<file path="src/rtl/lab03_pkg.sv">
// Shared types and defaults for the lab 3 bit-pair serializer.
// The LAB03_PAIR_PARITY_EN option is handled in the top module; nothing here depends on it.
package lab03_pkg;

    typedef enum logic [1:0] {
        IDLE  = 2'd0,
        SHIFT = 2'd1,
        DONE  = 2'd2
    } lab03_state_e;

    localparam int LAB03_WIDTH      = 4;
    localparam int LAB03_BIT_CYCLES = 1;

    // A counter must keep at least one bit, even when it only ever holds zero.
    function automatic int lab03_cnt_width(input int n);
        return (n > 1) ? $clog2(n) : 1;
    endfunction

endpackage

</file>
<file path="src/rtl/lab03_bit_timer.sv">
// Period counter for the serializer.
// It counts 0..BIT_CYCLES-1 while enabled and flags the terminal count.
module lab03_bit_timer
    import lab03_pkg::*;
#(
    parameter int BIT_CYCLES = LAB03_BIT_CYCLES
) (
    input  logic clk,
    input  logic rst,
    input  logic clr,
    input  logic en,
    output logic tc
);

    localparam int CW = lab03_cnt_width(BIT_CYCLES);
    localparam logic [CW-1:0] TC_VAL = CW'(BIT_CYCLES - 1);

    logic [CW-1:0] periodCnt_q;
    logic [CW-1:0] periodCnt_d;

    assign tc = en && (periodCnt_q == TC_VAL);

    always_comb begin
        periodCnt_d = periodCnt_q;
        if (clr) begin
            periodCnt_d = '0;
        end else if (en) begin
            periodCnt_d = tc ? '0 : periodCnt_q + 1'b1;
        end
    end

    always_ff @(posedge clk or posedge rst) begin
        if (rst) begin
            periodCnt_q <= '0;
        end else begin
            periodCnt_q <= periodCnt_d;
        end
    end

endmodule

</file>
<file path="src/rtl/lab03_pair_serializer.sv">
// Loads an A/B operand pair and shifts it out LSB-first as simultaneous bit pairs.
// Defining LAB03_PAIR_PARITY_EN appends an even-parity bit period and a parity_bit port.
module lab03_pair_serializer
    import lab03_pkg::*;
#(
    parameter int WIDTH      = LAB03_WIDTH,
    parameter int BIT_CYCLES = LAB03_BIT_CYCLES
) (
    input  logic             clk,
    input  logic             rst,
    input  logic             load_valid,
    output logic             load_ready,
    input  logic [WIDTH-1:0] a_in,
    input  logic [WIDTH-1:0] b_in,
    output logic             a_out,
    output logic             b_out,
    output logic             bit_valid,
    output logic             first_bit,
    output logic             last_bit,
    output logic             busy,
    output logic             done
`ifdef LAB03_PAIR_PARITY_EN
    ,
    output logic             parity_bit
`endif
);

    localparam int BW = lab03_cnt_width(WIDTH);
    localparam logic [BW-1:0] LAST_IDX = BW'(WIDTH - 1);

    lab03_state_e     state_q;
    lab03_state_e     state_d;
    logic [WIDTH-1:0] aShift_q;
    logic [WIDTH-1:0] aShift_d;
    logic [WIDTH-1:0] bShift_q;
    logic [WIDTH-1:0] bShift_d;
    logic [BW-1:0]    bitCnt_q;
    logic [BW-1:0]    bitCnt_d;
    logic             loadFire;
    logic             periodTc;

`ifdef LAB03_PAIR_PARITY_EN
    logic             parPhase_q;
    logic             parPhase_d;
    logic             aPar_q;
    logic             aPar_d;
    logic             bPar_q;
    logic             bPar_d;
`endif

    assign loadFire = (state_q == IDLE) && load_valid;

    lab03_bit_timer #(
        .BIT_CYCLES(BIT_CYCLES)
    ) u_timer (
        .clk (clk),
        .rst (rst),
        .clr (loadFire),
        .en  (state_q == SHIFT),
        .tc  (periodTc)
    );

    always_comb begin
        state_d  = state_q;
        aShift_d = aShift_q;
        bShift_d = bShift_q;
        bitCnt_d = bitCnt_q;
`ifdef LAB03_PAIR_PARITY_EN
        parPhase_d = parPhase_q;
        aPar_d     = aPar_q;
        bPar_d     = bPar_q;
`endif
        case (state_q)
            IDLE: begin
                if (load_valid) begin
                    aShift_d = a_in;
                    bShift_d = b_in;
                    bitCnt_d = '0;
                    state_d  = SHIFT;
`ifdef LAB03_PAIR_PARITY_EN
                    // Parity is taken from the captured operands, before any shifting.
                    aPar_d     = ^a_in;
                    bPar_d     = ^b_in;
                    parPhase_d = 1'b0;
`endif
                end
            end
            SHIFT: begin
                if (periodTc) begin
`ifdef LAB03_PAIR_PARITY_EN
                    if (parPhase_q) begin
                        parPhase_d = 1'b0;
                        bitCnt_d   = '0;
                        state_d    = DONE;
                    end else if (bitCnt_q == LAST_IDX) begin
                        parPhase_d = 1'b1;
                    end else begin
                        aShift_d = {1'b0, aShift_q[WIDTH-1:1]};
                        bShift_d = {1'b0, bShift_q[WIDTH-1:1]};
                        bitCnt_d = bitCnt_q + 1'b1;
                    end
`else
                    if (bitCnt_q == LAST_IDX) begin
                        bitCnt_d = '0;
                        state_d  = DONE;
                    end else begin
                        aShift_d = {1'b0, aShift_q[WIDTH-1:1]};
                        bShift_d = {1'b0, bShift_q[WIDTH-1:1]};
                        bitCnt_d = bitCnt_q + 1'b1;
                    end
`endif
                end
            end
            DONE: begin
                state_d = IDLE;
            end
            default: begin
                state_d = IDLE;
            end
        endcase
    end

    always_ff @(posedge clk or posedge rst) begin
        if (rst) begin
            state_q  <= IDLE;
            aShift_q <= '0;
            bShift_q <= '0;
            bitCnt_q <= '0;
        end else begin
            state_q  <= state_d;
            aShift_q <= aShift_d;
            bShift_q <= bShift_d;
            bitCnt_q <= bitCnt_d;
        end
    end

`ifdef LAB03_PAIR_PARITY_EN
    always_ff @(posedge clk or posedge rst) begin
        if (rst) begin
            parPhase_q <= 1'b0;
            aPar_q     <= 1'b0;
            bPar_q     <= 1'b0;
        end else begin
            parPhase_q <= parPhase_d;
            aPar_q     <= aPar_d;
            bPar_q     <= bPar_d;
        end
    end
`endif

    // Every output is decoded from registered state only, so a reset shows up immediately.
    assign busy       = (state_q == SHIFT);
    assign bit_valid  = busy;
    assign done       = (state_q == DONE);
    assign load_ready = (state_q == IDLE);

`ifdef LAB03_PAIR_PARITY_EN
    assign a_out      = busy && (parPhase_q ? aPar_q : aShift_q[0]);
    assign b_out      = busy && (parPhase_q ? bPar_q : bShift_q[0]);
    assign first_bit  = busy && !parPhase_q && (bitCnt_q == '0);
    assign last_bit   = busy && parPhase_q;
    assign parity_bit = busy && parPhase_q;
`else
    assign a_out      = busy && aShift_q[0];
    assign b_out      = busy && bShift_q[0];
    assign first_bit  = busy && (bitCnt_q == '0);
    assign last_bit   = busy && (bitCnt_q == LAST_IDX);
`endif

endmodule

</file>
<file path="config.mk">
export PLATFORM = ihp-sg13g2
export DESIGN_NAME = lab03_pair_serializer
export DESIGN_NICKNAME = d
export VERILOG_FILES = /design/src/rtl/lab03_pkg.sv /design/src/rtl/lab03_bit_timer.sv /design/src/rtl/lab03_pair_serializer.sv
export SDC_FILE = /design/constraint.sdc
export NUM_CORES = 1
export LEC_CHECK = 0
export BUFFER_PORTS_ARGS = -buffer_cell sg13g2_buf_2
export CORE_AREA = 24 24 87 90
export DETAILED_ROUTE_END_ITERATION = 8
export DIE_AREA = 0 0 111 114
export GPL_TIMING_DRIVEN = 1
export RECOVER_POWER = 50
export SLEW_MARGIN = 40
export SYNTH_ARGS = -nofsm -noshare
export SYNTH_HDL_FRONTEND = slang
export SYNTH_SLANG_ARGS = --single-unit
</file>
<file path="constraint.sdc">
create_clock -name clk -period 1.95 [get_ports clk]
set_input_delay 0.195 -clock clk [delete_from_list [all_inputs] [get_ports clk]]
set_output_delay 0.195 -clock clk [all_outputs]
set_load 0.01 [all_outputs]
</file>
==> impl_metrics.env, run 1 <==
export IMPL_wl_per_cell_um=24.4
export IMPL_area_growth_pct=11.8
export IMPL_start_util=0.375
export IMPL_via_count=655
export IMPL_peakVddDrop_v=0.00234
export IMPL_power_density_mw_per_mm2=739
export IMPL_synth_area_leader_cell="dfrbpq_1"
export IMPL_htreeDepth=1
export IMPL_tritoncts="built"
export IMPL_synth_avg_cell_area_um2=16.2
export IMPL_status="finished clean"
export IMPL_tns_ns=0
export IMPL_grt_overflow=0
export IMPL_leakage_nw=143
export IMPL_num_rows=16
export IMPL_place_ws_ns=1.02
export IMPL_maxCapViolations=0
export IMPL_nFillCells=253
export IMPL_synth_seq_cells=13
export IMPL_cts_buffers=3
export IMPL_antenna_found_initial=0
export IMPL_nets=123
export IMPL_totalWireLength_um=2710
export IMPL_cp_data_required_time_ns=1.75
export IMPL_place_congestion=0.497
export IMPL_io_pins=19
export IMPL_final_instance_count_excl_fill=111
export IMPL_drive_above_1_share=0.225
export IMPL_grt_pass1_wl_um=4450
export IMPL_die_height_um=114
export IMPL_mostFrequentLayoutCells="buf_2 (21), nor2_1 (16), dfrbpq_1 (13)"
export IMPL_placed_cells=107
export IMPL_critPathCaptureType="output port"
export IMPL_path_class="register to output port"
export IMPL_n_antenna_cell=0
export IMPL_layout_commonest_cell="buf_2"
export IMPL_synth_area_leaders="dfrbpq_1 (45%), mux2_1 (8.9%), a221oi_1 (8.1%)"
export IMPL_grt_pass1_vias=684
export IMPL_synth_cell_type_count=20
export IMPL_cts_root_buffer="buf_2"
export IMPL_routed_via_density=5.90
export IMPL_dp_hpwl_um=2200
export IMPL_drv_fanout=0
export IMPL_postLayoutCellArea_mm2=0.00160
export IMPL_die_area_mm2=0.0127
export IMPL_fin_hold_ws_ns=0.313
export IMPL_worstPathMaxFanout=8
export IMPL_cp_arrival_ns=0.88
export IMPL_min_path_type="input pin to register"
export IMPL_setup_viol=0
export IMPL_rsz0062_at_grt="no"
export IMPL_synth_seq_area_share=0.446
export IMPL_clkSlewWorstSetupHoldPaths_ns=0.08
export IMPL_hold_viol=0
export IMPL_cts_sink_count=13
export IMPL_synth_warnings=1
export IMPL_core_mm2=0.00380
export IMPL_fp_dieW_um=111
export IMPL_fin_ws_ns=0.878
export IMPL_place_area_mm2=0.00157
export IMPL_slew_viol_final=0
export IMPL_cts_setup_buffers=0
export IMPL_port_buffers=18
export IMPL_slew_headroom=0.910
export IMPL_start_kind="register"
export IMPL_netlist_area_mm2=0.00143
export IMPL_syn_inst=88
export IMPL_route_detailed_drc=0
export IMPL_ctsResizeCount=0
export IMPL_dr_pass1_iters=4
export IMPL_clk_latency_ns=0.18
export IMPL_ant_nets=0
export IMPL_synth_nets=99
export IMPL_fmax_mhz=933
export IMPL_drt_first_iter_violations=46
export IMPL_period_needed_ns=1.07
export IMPL_worst_slew_pin_slew_ns=0.227
export IMPL_synth_top_area_share=0.446
export IMPL_period_share=0.550
export IMPL_clock_skew_ns=0.00605
export IMPL_cts_hold_buffers_added=0
export IMPL_clock_path_buffers=2
export IMPL_grt_usage=0.0325
export IMPL_grt_max_degree=9
export IMPL_tap_cells=0
[worst paths after layout]
check | start | to | slack (ns) | depth (start not counted)
worst max-delay path | state_q[0] | load_ready | 0.88 | 3
worst min-delay path | b_in[3] | bShift_q[3] | 0.31 | 3
worst max register to register | bitCnt_q[0] | bShift_q[2] | 0.97 | 3
worst min register to register | aShift_q[1] | aShift_q[1] | 0.33 | 2
max in group asynchronous | rst | u_timer.periodCnt_q | 1.33 | 3
min in group asynchronous | rst | aShift_q[0] | 0.32 | 2
[metal layers]
| layer | share of wire | routed length [um] | global-route usage | vias to the layer above |
|---|---|---|---|---|
| Metal1 | - | - | - | 358 |
| Metal2 | 0.57 | 1550 | 0.0933 | 297 |
| Metal3 | 0.43 | 1150 | 0.0435 | 0 |
| Metal4 | 0 | 0 | 0 | 0 |
| Metal5 | 0 | 0 | 0 | - |
[kinds of logic after synthesis]
| kind of cell | share of synthesized area |
|---|---|
| buffers and inverters | 0.0648 |
| muxes | 0.0889 |
| DFF | 0.446 |
| AOI/OAI and AO/OA | 0.123 |
| and+or+nand+nor | 0.277 |
[Yosys cell counts]
master,count
nor2b_1,9
buf_8,1
a221oi_1,8
dfrbpq_1,13
buf_4,2
nor3_1,3
and3_1,2
nand2_2,2
a21o_2,1
o21ai_1,4
mux2_1,7
a21oi_1,1
buf_1,1
nor2b_2,2
nor2_1,16
inv_1,6
and2_1,5
or2_1,2
nand2b_1,1
or3_1,2
[final cells by class]
type                    instances  area [um2]  area share
flip-flops and latches         13         637       0.399
clock inverters                 1        5.44     0.00341
multi-input cells              65         695       0.435
repair buffers                 23         200       0.125
clock buffers                   3        27.2      0.0170
inverters                       6        32.7      0.0205
[sequential cells by signal, summed over array words and instances, names as in the netlist]
name	count
u_timer.periodCnt_q	1
state_q	2
bShift_q	4
bitCnt_q	2
aShift_q	4
[metrics by stage]
step                      total power, W   util
final                            0.00118  0.420
after global routing             0.00128  0.420
after CTS                        0.00120  0.421
after detailed placement         0.00111  0.412
after global placement           0.00109  0.412
after floorplan                 0.000981      -
[where the power goes]
group          internal [W]  switching [W]  total [W]
Sequential         0.000526      0.0000636   0.000589
Combinational      0.000259       0.000241   0.000500
Clock             0.0000326      0.0000574  0.0000901
Total              0.000818       0.000362    0.00118
[critical path: stages, from the launching register on]
cell and delay [ns]:
dfrbpq_1 0.26, buf_1 0.23, nor2_1 0.11, buf_2 0.11
No activity file was read; power rests on OpenSTA's default activity.
==> run 2: changes to the inputs <==
ABC_AREA = 1   (was default)
clock period = 1.01 ns   (was 1.95 ns; I/O delays follow)
==> run 2 against run 1 <==
Combinational power up 79%. Final cell count is 8.1% higher. Setup slack worse by 0.79 ns. Area after synthesis fell by 7.8%. Power up 84%. Clock power grew 80%. Via count is 5.5% lower. Non-clock buffer count rose by 7. Critical endpoint is now last_bit. Critical path type unchanged. Highest routed layer is now Metal4. Core utilization down 2.0 points.
==> impl_metrics.env, run 2 <==
export IMPL_nets=132
export IMPL_grt_pass1_wl_um=3730
export IMPL_worstPathMaxFanout=7
export IMPL_drt_first_iter_violations=77
export IMPL_routed_via_density=5.16
export IMPL_mostFrequentLayoutCells="nand2_1 (33), buf_2 (24), nand3_1 (14)"
export IMPL_cts_buffers=3
export IMPL_core_mm2=0.00380
export IMPL_dp_hpwl_um=1930
export IMPL_grt_usage=0.0274
export IMPL_critPathCaptureType="output port"
export IMPL_worst_slew_pin_slew_ns=0.149
export IMPL_ant_nets=0
export IMPL_synth_warnings=1
export IMPL_period_share=0.916
export IMPL_synth_nets=101
export IMPL_antenna_found_initial=0
export IMPL_area_growth_pct=15.6
export IMPL_layout_commonest_cell="nand2_1"
export IMPL_power_density_mw_per_mm2=1430
export IMPL_synth_most_common_cell="nand2_1"
export IMPL_wl_metal3_um=1060
export IMPL_multiInputGateArea_um2=553
export IMPL_tritoncts="built"
export IMPL_placed_cells=110
export IMPL_clock_skew_ns=0.00163
export IMPL_status="finished clean"
export IMPL_clk_latency_ns=0.17
export IMPL_num_rows=16
export IMPL_synth_area_leader_cell="dfrbpq_1"
export IMPL_syn_inst=90
export IMPL_io_pins=19
export IMPL_place_congestion=0.494
export IMPL_synth_top_area_share=0.483
export IMPL_grt_max_degree=9
export IMPL_via_count=619
export IMPL_die_height_um=114
export IMPL_final_util=0.400
export IMPL_htreeDepth=1
export IMPL_synth_seq_cells=13
export IMPL_setup_viol=0
export IMPL_drive_above_1_share=0.308
export IMPL_final_instance_count_excl_fill=120
export IMPL_start_kind="register"
export IMPL_n_antenna_cell=0
export IMPL_slew_viol_final=0
export IMPL_ys_flop_type="dfrbpq_1"
export IMPL_min_path_type="input pin to register"
export IMPL_dr_pass1_iters=4
export IMPL_wl_per_cell_um=20.3
export IMPL_route_detailed_drc=0
export IMPL_synth_avg_cell_area_um2=14.6
export IMPL_wl_metal2_um=1320
export IMPL_drv_fanout=0
export IMPL_cp_arrival_ns=0.82
export IMPL_period_needed_ns=0.925
export IMPL_place_ws_ns=0.129
export IMPL_peakVddDrop_v=0.0124
export IMPL_hold_viol=0
export IMPL_nFillCells=257
export IMPL_port_buffers=18
export IMPL_regArea_um2=644
export IMPL_slew_headroom=0.941
export IMPL_fp_dieW_um=111
export IMPL_clock_path_buffers=2
export IMPL_fmax_mhz=1080
export IMPL_cts_root_buffer="buf_2"
export IMPL_reg_top3="aShift_q (4), bShift_q (4)"
export IMPL_cp_data_required_time_ns=0.91
export IMPL_totalWireLength_um=2430
export IMPL_metal4WireLength_um=53
export IMPL_cts_sink_count=13
export IMPL_path_class="register to output port"
export IMPL_netlist_area_mm2=0.00132
export IMPL_synth_commonest_cells="nand2_1 (33), nand3_1 (14), dfrbpq_1 (13), nor2_1 (6)"
export IMPL_grt_overflow=0
export IMPL_leakage_nw=147
export IMPL_tap_cells=0
export IMPL_synth_cell_type_count=18
export IMPL_start_util=0.346
export IMPL_clkSlewWorstSetupHoldPaths_ns=0.07
export IMPL_fin_ws_ns=0.0850
export IMPL_tns_ns=0
export IMPL_grt_pass1_vias=593
export IMPL_die_area_mm2=0.0127
export IMPL_synth_area_leaders="dfrbpq_1 (48%), nand2_1 (18%), nand3_1 (9.6%)"
export IMPL_synth_seq_area_share=0.483
export IMPL_maxCapViolations=0
run 2: path summary, 6_finish.rpt:
path / from / to / slack [ns] / depth (start not counted)
min: b_in[3] / bShift_q[3] / 0.09 / 3
max: bitCnt_q[0] / last_bit / 0.09 / 5
max in group asynchronous: rst / state_q[0] / 0.56 / 3
min reg2reg: u_timer.periodCnt_q / state_q[1] / 0.28 / 1
max reg2reg: state_q[0] / bShift_q[1] / 0.10 / 7
min in group asynchronous: rst / bitCnt_q[0] / 0.23 / 2
run 2: where the power goes:
part	internal, W	total, W	switching, W
combinational	0.000383	0.000895	0.000512
clock	0.0000626	0.000162	0.0000989
sequential	0.00103	0.00111	0.0000871
run 2: layout make-up:
class,count,share of cell area
clock buffer,3,0.0179
clock inverter,1,0.00358
inverter,6,0.0238
multi-input combinational,67,0.364
sequential,13,0.423
timing repair buffer,30,0.168
run 2: timing repair:
action | CTS | global route
gates cloned | 0 | 0
hold buffers | 0 | 0
endpoints found under the setup margin | 3 | 11
gates resized for setup | 1 | 6
pin swaps | 2 | 0
setup buffers | 4 | 2
run 2: per-layer routing:
metal / global-route usage / part of all wire / vias to the layer above
Metal1: - / - / 350
Metal2: 0.0721 / 0.54 / 258
Metal3: 0.0415 / 0.44 / 11
Metal4: 0 / 0.022 / 0
Metal5: 0 / 0 / -
run 2: cells by family (layout without fill, tap and decap cells):
group / after synthesis / count (layout) / synth area share
AO/OA/AOI/OAI: 2 / 2 / 0.0138
AND/OR/NAND/NOR: 65 / 65 / 0.406
buffers and inverters: 10 / 40 / 0.0964
flip-flops: 13 / 13 / 0.483
run 2: worst max-delay path, stage by stage (launching register included):
cell and delay (ns):
dfrbpq_2 0.22, nand2_1 0.07, nand2b_2 0.13, buf_2 0.12
inv_1 0.04, buf_2 0.08
run 2: stage by stage:
step	area, um2	power, W	hold WS, ns
after floorplan	1320	0.00182	0.204
after global placement	1440	0.00193	0.255
after detailed placement	1440	0.00196	0.261
after CTS	1500	0.00217	0.0809
after global routing	1520	0.00234	0.0884
final	1520	0.00217	0.0917
==> run 3: changes to the inputs <==
REMOVE_ABC_BUFFERS = 1   (was default)
==> run 3 against run 2 <==
Clock skew barely moved. Largest cell class unchanged. Fmax shrank 4.2%. Die area did not move. Combinational power grew 3.1%. Clock-buffer cell count unchanged. Non-clock buffer count down 2. Flip-flop and latch count is the same. Final cell count shrank 1.7%. Critical endpoint is now first_bit. First-iteration DRC count down 25%. Clock power grew 3%. Critical path depth up 1. Sequential power is essentially flat.
==> impl_metrics.env, run 3 (synthesized netlist as in run 2, its figures left out) <==
export IMPL_status="finished clean"
export IMPL_antenna_found_initial=0
export IMPL_tritoncts="built"
export IMPL_worstPathMaxFanout=4
export IMPL_drt_first_iter_violations=58
export IMPL_place_congestion=0.515
export IMPL_fin_ws_ns=0.0444
export IMPL_leakage_nw=147
export IMPL_mostFrequentLayoutCells="nand2_1 (33), buf_2 (23), nand3_1 (14)"
export IMPL_power_frac_seq=0.508
export IMPL_grt_overflow=0
export IMPL_route_detailed_drc=0
export IMPL_wl_per_cell_um=23.2
export IMPL_cp_arrival_ns=0.86
export IMPL_power_share_combinational=0.417
export IMPL_num_rows=16
export IMPL_start_util=0.346
export IMPL_grt_pass1_vias=666
export IMPL_drv_fanout=0
export IMPL_reg2reg_from="state_q[1]"
export IMPL_p_switching_w=0.000742
export IMPL_place_ws_ns=0.0523
export IMPL_clk_latency_ns=0.17
export IMPL_peakVddDrop_v=0.00982
export IMPL_critPathBufInv=3
export IMPL_path_class="register to output port"
export IMPL_htreeDepth=1
export IMPL_fmax_mhz=1040
export IMPL_metal4WireLength_um=94
export IMPL_grt_max_degree=9
export IMPL_grt_usage=0.0307
export IMPL_io_pins=19
export IMPL_min_path_cells=3
export IMPL_drive_above_1_share=0.314
export IMPL_core_mm2=0.00380
export IMPL_via_count=654
export IMPL_start_kind="register"
export IMPL_top_layer="Metal4"
export IMPL_min_to="bShift_q[3]"
export IMPL_cp_data_required_time_ns=0.91
export IMPL_dp_hpwl_um=2140
export IMPL_cp_slowest_cell="dfrbpq_2"
export IMPL_ant_nets=0
export IMPL_nFillCells=262
export IMPL_min_path_type="input pin to register"
export IMPL_rsz0062_at_grt="yes"
export IMPL_routed_via_density=5.54
export IMPL_placed_cells=109
export IMPL_fp_dieW_um=111
export IMPL_critPathCaptureType="output port"
export IMPL_reg_top3="aShift_q (4), bShift_q (4)"
export IMPL_cts_buffers=3
export IMPL_cts_root_buffer="buf_2"
export IMPL_worst_slew_pin_slew_ns=0.223
export IMPL_internal_power_w=0.00147
export IMPL_tap_cells=0
export IMPL_crit_chain="inv_2 -> nor2_2 -> buf_2 -> nand2b_1 -> nor2_1 -> buf_2"
export IMPL_wl_metal2_um=1410
export IMPL_hold_viol=0
export IMPL_period_share=0.956
export IMPL_die_height_um=114
export IMPL_cpMostUsedCell="buf_2"
export IMPL_cpPeakStageDelay_ns=0.23
export IMPL_power_w=0.00221
export IMPL_hold_start="b_in[3]"
export IMPL_reg2reg_depth=8
export IMPL_clock_path_buffers=2
export IMPL_die_area_mm2=0.0127
export IMPL_n_antenna_cell=0
export IMPL_slew_viol_final=0
export IMPL_power_density_mw_per_mm2=1460
export IMPL_swShare=0.335
export IMPL_cts_hold_buffers_added=0
export IMPL_wl_metal3_um=1230
export IMPL_port_buffers=18
export IMPL_clkPwrFrac=0.076
export IMPL_final_instance_count_excl_fill=118
export IMPL_grt_pass1_wl_um=4140
export IMPL_slew_headroom=0.911
export IMPL_cts_sink_count=13
export IMPL_worstReg2RegEnd="aShift_q[2]"
export IMPL_dr_pass1_iters=4
export IMPL_clock_skew_ns=0.00158
export IMPL_layout_commonest_cell="nand2_1"
export IMPL_setup_viol=0
export IMPL_nets=130
export IMPL_maxCapViolations=0
export IMPL_r2r_slack_ns=0.10
export IMPL_totalWireLength_um=2740
export IMPL_crit_family="buffers and inverters"
export IMPL_area_growth_pct=14.9
export IMPL_period_needed_ns=0.966
export IMPL_clkSlewWorstSetupHoldPaths_ns=0.07
run 3: power by group through the flow:
stage          combinational [W]  sequential, W  clock [W]
2_1_floorplan           0.000539        0.00111          0
6_report                0.000923        0.00112   0.000167
4_1_cts                 0.000881        0.00111   0.000175
5_1_grt                  0.00103        0.00114   0.000198
3_3_place_gp            0.000819        0.00112          0
3_5_place_dp            0.000848        0.00112          0
run 3: area by class of cell:
type | instances | area, um2 | area share
multi-input combinational | 67 | 553 | 0.366
timing repair buffer | 28 | 247 | 0.163
clock inverter | 1 | 5.44 | 0.00360
inverter | 6 | 36.3 | 0.0240
sequential | 13 | 644 | 0.426
clock buffer | 3 | 27.2 | 0.0180
run 3: worst register-to-register path: cells and delay by family (launching register included):
family / cells / stage delay (ns)
and+or+nand+nor: 5 / 0.30
buffers and inverters: 3 / 0.26
DFF: 1 / 0.23
run 3: what timing repair did:
action                     4_1_cts  5_1_grt
setup endpoints to repair        3        9
setup buffers                    2        3
pin swaps                        1        1
gates resized for setup          3        6
run 3: metrics by stage:
step / hold WS (ns) / utilization / setup TNS [ns] / instance area [um2]
after CTS: 0.0846 / 0.389 / 0 / 1480
after global placement: 0.272 / 0.375 / 0 / 1430
final: 0.0902 / 0.398 / 0 / 1510
after detailed placement: 0.260 / 0.375 / 0 / 1430
after floorplan: 0.204 / - / 0 / 1230
after global routing: 0.0794 / 0.398 / -0.0649 / 1510
run 3: worst max path at each step:
stage,start,to,depth (start not counted)
3_5_place_dp,state_q[0],aShift_q[2],6
5_1_grt,state_q[0],first_bit,6
6_report,state_q[0],first_bit,6
4_1_cts,state_q[0],last_bit,6
3_3_place_gp,state_q[0],bShift_q[2],6
2_1_floorplan,state_q[0],aShift_q[0],6
run 3: routing by layer:
layer / vias up / track usage
Metal1: 346 / -
Metal2: 291 / 0.0783
Metal5: - / 0
Metal3: 17 / 0.0486
Metal4: 0 / 0
